**src/rtl/mesh_link_tx.sv**
```systemverilog
// mesh_link_tx: buffers packets in a FIFO and sends each as a header beat then a payload beat
module mesh_link_tx #(
    parameter int DEPTH = 4
) (
    input  logic                       clk,
    input  logic                       nrst,
    input  logic                       enq_valid,
    output logic                       enq_ready,
    input  logic [2:0]                 enq_location,
    input  logic [4:0]                 enq_address,
    input  logic [7:0]                 enq_word,
    output logic                       link_valid,
    input  logic                       link_ready,
    output logic [7:0]                 link_data,
    output logic                       link_first,
    output logic [$clog2(DEPTH+1)-1:0] count,
    output logic                       busy
);
    localparam int AW = $clog2(DEPTH);
    localparam int CW = $clog2(DEPTH + 1);

    if (DEPTH < 2 || (DEPTH & (DEPTH - 1)) != 0) begin : g_bad_depth
        $error("mesh_link_tx: DEPTH must be a power of 2 and at least 2");
    end

    typedef enum logic [1:0] {IDLE, HEADER, PAYLOAD} state_t;

    state_t         state, next;
    logic [15:0]    mem [DEPTH];
    logic [AW-1:0]  wp, rp;
    logic [15:0]    head;
    logic           push, pop;

    assign head      = mem[rp];
    assign enq_ready = count != CW'(DEPTH);
    assign push      = enq_valid & enq_ready;
    assign pop       = state == PAYLOAD && link_ready;

    always_ff @(posedge clk) begin
        if (push)
            mem[wp] <= {enq_location, enq_address, enq_word};
    end

    always_ff @(posedge clk) begin
        if (!nrst) begin
            state <= IDLE;
            wp    <= '0;
            rp    <= '0;
            count <= '0;
        end else begin
            state <= next;
            if (push)
                wp <= wp + AW'(1);
            if (pop)
                rp <= rp + AW'(1);
            count <= count + CW'(push) - CW'(pop);
        end
    end

    always_comb begin
        next = state;
        next = state == IDLE ? (count != '0 ? HEADER : IDLE)
             : !link_ready   ? state
             : state == HEADER ? PAYLOAD
             : (count != CW'(1) || push) ? HEADER : IDLE;
    end

    assign link_valid = state != IDLE;
    assign link_first = state == HEADER;
    assign link_data  = state == HEADER ? head[15:8] : state == PAYLOAD ? head[7:0] : 8'h00;
    assign busy       = state != IDLE || count != '0;
endmodule
```
**config.mk**
```make
export PLATFORM = asap7
export DESIGN_NAME = mesh_link_tx
export DESIGN_NICKNAME = d
export VERILOG_FILES = /design/src/rtl/mesh_link_tx.sv
export SDC_FILE = /design/constraint.sdc
export NUM_CORES = 1
export LEC_CHECK = 0
export ABC_AREA = 1
export BUFFER_PORTS_ARGS = -buffer_cell BUFx2_ASAP7_75t_R
export CAP_MARGIN = 20
export CORE_MARGIN = 1
export CORE_UTILIZATION = 55
export CORNER = BC
export CTS_BUF_LIST = BUFx16f_ASAP7_75t_R
export CTS_CLUSTER_DIAMETER = 40
export DETAILED_ROUTE_END_ITERATION = 8
export GPL_TIMING_DRIVEN = 0
export PLACE_DENSITY_LB_ADDON = 0.1
export SYNTH_ARGS = -nofsm -noshare
export SYNTH_HDL_FRONTEND = slang
export SYNTH_SLANG_ARGS = --single-unit
```
**constraint.sdc**
```tcl
# times in ps, capacitances in fF
create_clock -name clk -period 295 [get_ports clk]
set_input_delay 44.25 -clock clk [delete_from_list [all_inputs] [get_ports clk]]
set_output_delay 44.25 -clock clk [all_outputs]
set_load 0.5 [all_outputs]
```
==> results.txt, run 1 <==
Setup violations remaining at the end of the flow were counted as 0. The I/O pin total came out at 35. Compared with the post-synthesis result, the final layout area differs by 14.68%. TritonCTS built the clock tree. The largest net degree at the start of global routing is 13. The chip width came out at between 10 and 15 um.

The sequential cell area fraction in the yosys report is 0.3917. The critical path arrival is between 200 and 250 ps. The total inserted antenna cells came out at 0. The via count of the first global-routing pass came out at about 3400. The CTS buffer count came out at 9. The power density over the cells came out at around 30000 nW/um2. The placeable core region came out at about 100 um2. The full die area is 145.8 um2. The register bit total from synthesis came out at 75. The number of pins with negative max-slew slack in the final report was 0.

At the pin with the least slew margin, the transition time is approximately 94 ps. The setup path with the least slack is of type reg -> out. The placer's final routability congestion estimate is 0.5528. The buffers inserted during post-CTS setup optimization came out at 0. The cell sitting at the root of the clock tree is a BUFx16f. In this run the tightest slew margin relative to its limit is 0.7078. The area fraction in and, or, nand and nor cells after synthesis is 0.1755. The detailed-route wire length per cell came out at between 1.5 and 2 um.

Across all layers, the routed design uses ~3600 vias. The net count reported at finish came out at ~520. The synthesized netlist occupies a cell area of between 50 and 60 um2. The half-perimeter wire length of the detailed placement result is about 750 um. The worst setup path is launched from a flop. After technology mapping, the gate count stands at roughly 460. Once the clock tree was built, the resizer swapped 0 gates to a different size. The highest attainable clock frequency came out at about 3700 MHz.

Leaving out fill and tap cells, the most frequent cell in the layout is INVx1. The compound-gate portion of the synthesized area is 0.3087. The largest fanout on the critical path is 10. Setup repair after global routing left no endpoint under its margin. The dominant combinational cell family by area after synthesis is compound AO/OA/AOI/OAI gates. No sink is reached through more buffers than the 2 on the longest clock path. The adder and majority cell fraction of the synthesized area came out at 0.003656.

The worst path meets setup with around 27 ps of slack. The number of H-tree branching levels is 3. The global-route total usage across every layer is 0.09426. The distinct cell type count of the synthesized netlist came out at 23. The minimum hold slack is 26.48 ps. Summed over all layers, the routed wires come to between 1000 and 1500 um. The maximum vdd ir drop is approximately 8.6 mV. The total power of the final layout came out at about 1.9 mW. The mean instance size in the synthesized netlist is 0.1227 um2. The setup TNS after final layout came out at 0 ps. Counting I/O delays and the setup requirement, the final critical path takes between 200 and 300 ps. The leakage power figure came out at 37.73 nW. For this run, the number of Yosys warnings is 1.

The wire length of the first global-routing pass came out at between 1500 and 2000 um. The effective utilization at floorplan came out at 0.5564. The post-route antenna net violation count is 0.

The number of sinks on the clock net came out at 75. The flow ran to the end, and the final reports show no timing, DRC or antenna violations. In the routed design, unresolved DRC markers number 0.

The number of violations reported at the end of detailed-routing iteration 0 is between 80 and 90. The remaining global-route overflow came out at 0. Dividing the final minimum period by the clock period gives 0.9090.

The top cell types in the final layout, fill and taps aside, are 93 x INVx1, 84 x OAI21x1, 77 x NAND2x1. The worst clock skew came out at roughly 2.3 ps. The number of max-cap violations came out at 0.

STA classifies the critical path endpoint as an output pin. The path class of the tightest hold or removal check is in -> reg. For this run, the detailed router's first-pass iteration total came to 4.

The number of hold buffers added after CTS was 0. The fraction of final layout cells sized beyond drive strength 1 is 0.1743. The count of input and output buffers is 34. The area share of xor/xnor cells in the synthesized design came out at 0.005746. The chip height is between 10 and 15 um. The final core utilization came out at 0.6380. The post-synth net total came out at 476.

The required time at the endpoint of the critical path came out at 251 ps. The setup slack after placement came out at ~68 ps. The clock-pin slew reported for the worst setup and hold paths after clock tree synthesis came out at ~9 ps.

The number of core rows came out at 37. The clock latency at the later pin of the worst-skew pair is between 30 and 40 ps. After detailed routing, the number of vias per cell comes to 6.211. The hold violation total from the final report came to 0.
power by group:
part / total, mW / switching, mW / internal, mW
Sequential: 0.798 / 0.113 / 0.685
Clock: 0.486 / 0.172 / 0.313
Combinational: 0.646 / 0.375 / 0.271
Total: 1.93 / 0.660 / 1.27
worst max-delay path, stage by stage, from the launching register on:
cell and delay (ps):
DFFHQNx1 35, BUFx2 23, INVx1 23, BUFx2 32, AO21x1 21, AOI21x1 11, OAI21x1 11, NAND2x1 12
BUFx2 14
state kept, by name (all words and copies together) (netlist names), named ones only:
register and cells:
rp 2, state 2, wp 2, mem 64, count 3
synthesized netlist by cell type:
master,instances,share of area
INVx1,92,0.072
OAI21x1,84,0.18
NAND2x1,77,0.12
DFFHQNx1,75,0.39
AO21x1,36,0.056
AOI21x1,35,0.073
BUFx2,13,0.017
NOR2x1,11,0.017
BUFx3,5,0.0078
BUFx6f,5,0.013
NAND2x2,5,0.013
AND2x2,2,0.0031
NAND3x1,2,0.0057
NOR2x2,2,0.0052
OA21x2,2,0.0037
XOR2x2,2,0.0057
AND3x1,1,0.0016
AND3x4,1,0.0037
AND4x1,1,0.0018
BUFx12f,1,0.0047
FAx1,1,0.0037
OR2x2,1,0.0016
OR4x1,1,0.0018
layer usage:
metal / global-route usage / up-vias / routed length, um
M2: 0.2129 / 1911 / 427
M5: 0.03214 / 0 / 34
M6: 0 / 0 / 0
M4: 0.01999 / 42 / 73
M1: - / 1505 / -
M7: 0 / - / 0
M3: 0.1945 / 138 / 543
final cells by class:
cell class,instances,area [um2]
Sequential cell,75,21.87
Multi-Input combinational cell,264,27.56
Tap cell,74,2.158
Timing Repair Buffer,34,2.479
Fill cell,550,36.32
Clock inverter,6,0.3499
Buffer,24,2.377
Inverter,92,4.024
Clock buffer,10,3.208
worst paths after layout:
kind | from | endpoint | slack, ps | cells past startpoint
worst max-delay path | flop | link_data[1] | 27 | 8
worst min-delay path | nrst | state[1]$_SDFFE_PN0P_ | 26 | 2
worst max register to register | count[1]$_SDFF_PN0_ | count[2]$_SDFF_PN0_ | 76 | 8
worst min register to register | mem[3][8]$_DFFE_PP_ | mem[3][8]$_DFFE_PP_ | 47 | 3
kinds of logic after synthesis:
family,after synthesis
AOI/OAI and AO/OA,157
buffers and inverters,116
and+or+nand+nor,104
DFF,75
xor gates and xnor gates,2
adders and majority gates,1
per-stage QoR:
stage | std cells | instance area (um2)
after floorplan | 455 | 55.83
after global placement | 563 | 60.46
after detailed placement | 563 | 60.46
after CTS | 579 | 64.02
after global routing | 579 | 64.02
final | 579 | 64.02
Note: power is estimated with default switching activity, not from simulation.
==> run 2, diff against run 1 <==
--- a/config.mk
+++ b/config.mk
@@ -5,7 +5,6 @@
 export SDC_FILE = /design/constraint.sdc
 export NUM_CORES = 1
 export LEC_CHECK = 0
-export ABC_AREA = 1
 export BUFFER_PORTS_ARGS = -buffer_cell BUFx2_ASAP7_75t_R
 export CAP_MARGIN = 20
 export CORE_MARGIN = 1
==> run 2 against run 1 <==
  * Area after synthesis is 3.7% lower
  * Die area is 3.1% lower
  * Count of clock-buffer cells in the layout stayed put
  * Non-clock buffer count is 5 higher
  * Synthesized cell count is 6.2% lower
  * Combinational power is 6.3% higher
  * Critical endpoint is now link_data[4]
  * Largest cell class unchanged
==> results.txt, run 2 <==
The compound-gate portion of the synthesized area is 0.2430 (-0.06575). The share of async-settable or async-resettable flops after synthesis came out at 0 (unchanged). The post-detailed-route via-to-cell ratio was 6.812 (+9.7%). The worst hold path stage count came out at 2 (unchanged). The required time at the endpoint of the critical path is 251 ps (about the same). By area, the combinational part of the netlist is dominated by compound AO/OA/AOI/OAI gates. The number of sinks on the clock net is 75 (unchanged). The number of setup violations in the final report came to 0 (unchanged).

The placer's final routability congestion estimate came out at 0.5406 (-2.2%). The adder and majority cell fraction of the synthesized area is 0.003796 (+0.0001398). The half-perimeter wire length of the detailed placement result came out at 754.9 um (+0.33%). The count of unresolved DRC violations after routing is 0 (unchanged).

The worst setup path is captured at an output pin. The placeable core region is 95.53 um2 (-4.8%). The number of pins with negative max-slew slack in the final report is 0 (unchanged). The number of violations reported at the end of detailed-routing iteration 0 came to 142 (+63%). The top cell types in the final layout, fill and taps aside, are 75 x DFFHQNx1, 61 x INVx1, 44 x BUFx2. Setup repair after global routing left no endpoint under its margin. The remaining global-route overflow is 0 (unchanged). The area fraction in and, or, nand and nor cells after synthesis is 0.2215 (+0.04603). The number of cells on the worst reg-to-reg path was 9 (+1). The total of hold buffers inserted after clock tree synthesis is 0 (unchanged). The maximum vdd ir drop is 9.232 mV (+7.2%). By area the synthesized netlist is led by DFFHQNx1 41%, OA211x2 7.8%, AO21x2 6.3%, AND3x1 6.0%, NAND2x1 5.7%. The clock-pin slew reported for the worst setup and hold paths after clock tree synthesis came out at 9 ps (about the same). The area of the mapped netlist came out at 53.77 um2 (-3.7%). The full die area is 141.3 um2 (-3.1%). Among all flip-flop cells after synthesis, the most frequent one is DFFHQNx1. The fraction of final layout cells sized beyond drive strength 1 came to 0.4088 (+0.2345). The worst setup path is launched from a flop.

The number of max-cap violations came out at 0 (unchanged). The launch point of the worst hold path is enq_location[0]. The hold violation total from the final report is 0 (unchanged).

The critical path arrival came out at 222 ps (-2 ps). The I/O pin total came to 35 (unchanged). The final critical-path share of the clock period came out at 0.9037 (-0.005246). The worst flop-to-flop path startpoint is state[1]$_SDFFE_PN0P_. The area growth from synthesis to layout is 15.16%. In the final layout, the registers with the most flip-flops are mem x64, count x3. The total number of yosys warnings is 1 (unchanged). The chip width is 11.89 um (-1.5%). The net count reported at finish is 493 (-5.4%). The cell type with the highest aggregate area in the netlist is DFFHQNx1. The post-layout minimum cycle time came to 266.6 ps (-1.548 ps). Ranked by instance count, the synthesized netlist is headed by 75 x DFFHQNx1, 59 x INVx1, 37 x AND3x1, 36 x OA211x2. The setup slack after placement is 67.11 ps (-1.335 ps). The distinct cell type count of the synthesized netlist came out at 28 (+22%). The number of fillers in the final layout came out at 532 (-3.3%). The run finished with clean final reports. The area of the multi-input gates is 25.82 um2 (-6.3%).

The sequential cell area fraction in the yosys report came to 0.4067 (+0.01498). The library cell used most frequently in the layout, excluding fill and tap cells, is DFFHQNx1. The post-synth net total is 448 (-5.9%). The buffers inserted during post-CTS setup optimization is 0 (unchanged). The clock tree from TritonCTS is done. The CTS buffer count is 9 (unchanged). The iteration count of the initial detailed-routing pass is 3 (-1).

The count of input and output buffers came out at 34 (unchanged). The share of the synthesized area in the top cell type is 0.4067 (+0.01498). The setup TNS after final layout came out at 0 ps (unchanged).

The power density over the cells is 32220 nW/um2 (+6.9%). The largest fanout on the critical path came out at 10 (unchanged). The flip-flop count of the largest register, all copies and words added came out at 64 (unchanged).

The synthesized instance count is 427 (-6.2%). The effective utilization at floorplan is 0.5629 (+0.006504). The chip height is 11.89 um (-1.5%). The worst hold path belongs to the class in -> reg. The wire length after detailed routing came to 1100 um (+1.9%). The number of cells upsized or downsized after cts came out at 0 (unchanged). In the post-synthesis netlist, the cell with the most instances is DFFHQNx1. More flip-flops sit in one register than any other, and that register is mem. In this run the clock root is driven by a BUFx16f. The worst-margin pin slew came out at 55.34 ps (-38.17 ps). The leakage power figure came to 40.96 nW (+8.6%). The clock latency at the later pin of the worst-skew pair came out at 37 ps (about the same).

The area share of xor/xnor cells in the synthesized design came out at 0.01193 (+0.006185). The number of H-tree branching levels is 3 (unchanged). The post-layout worst setup margin is 28.40 ps (+1.548 ps). The headroom to the max-slew limit was 0.8271 (+0.1193). The total inserted antenna cells came out at 0 (unchanged). The worst setup path is of the reg -> out kind. The global-route total usage across every layer came out at 0.1004 (+0.006110).

The worst clock skew came out at 2.526 ps (+0.2025 ps). The area taken by flip-flops and latches came to 21.87 um2 (unchanged). The largest net degree at the start of global routing came to 13 (unchanged). The highest attainable clock frequency came out at 3751 MHz (+0.58%). The via count of the first global-routing pass came out at 3519 (+2.1%). The vias after detailed routing is 3740 (+4.0%). The wire length of the first global-routing pass came out at 1717 um (+0.41%). The number of core rows is 36 (-2.7%). The mean instance size in the synthesized netlist is 0.1259 um2 (+2.6%). The register bit total from synthesis came out at 75 (unchanged). The post-route antenna net violation count is 0 (unchanged). The maximum root-to-sink buffer count is 2 (unchanged). The detailed-route wire length per cell is 2.004 um (+7.5%).
[run 2: area by class of cell]
type	instances	share of cell area
buffer	29	0.05557
clock buffer	10	0.05180
clock inverter	6	0.005887
inverter	60	0.04262
multi-input combinational	263	0.4170
sequential	75	0.3532
tap	72	0.03391
timing repair buffer	34	0.04003
[run 2: per-stage QoR]
stage	total power, mW	utilization	instances	hold WS [ps]	instance area (um2)
floorplan	1.412	-	427	43.65	53.77
global placement	1.508	0.6108	533	44.66	58.35
detailed placement	1.513	0.6108	533	44.79	58.35
CTS	1.997	0.6482	549	22.12	61.92
global route	2.050	0.6482	549	23.15	61.92
finish	1.995	0.6482	549	24.68	61.92
[run 2: logic make-up after synthesis]
kind of cell               Yosys count
AOI/OAI and AO/OA                  125
DFF                                 75
and+or+nand+nor                    133
xor gates and xnor gates             4
buffers and inverters               89
adders and majority gates            1
[run 2: per-layer routing]
metal	GRT usage	vias to the layer above	wire length, um
M4	0.02892	31	102
M3	0.2025	194	529
M6	0	0	0
M1	-	1491	-
M2	0.2273	2024	437
M5	0.03115	0	31
M7	0	-	0
[run 2: worst paths after layout]
| check | endpoint | slack, ps |
|---|---|---|
| max | link_data[4] | 28 |
| min | mem[0][13]$_DFFE_PP_ | 25 |
| max reg2reg | count[2]$_SDFF_PN0_ | 70 |
| min reg2reg | mem[2][15]$_DFFE_PP_ | 45 |
[run 2: worst max-delay path: stages, from the launching register on]
cell	delay, ps
DFFHQNx1	52
INVx1	24
BUFx2	29
OA211x2	32
OA21x2	18
OR2x2	16
BUFx2	13
[run 2: power breakdown]
group	switching, mW	internal, mW
Clock	0.173	0.314
Sequential	0.113	0.707
Combinational	0.285	0.402
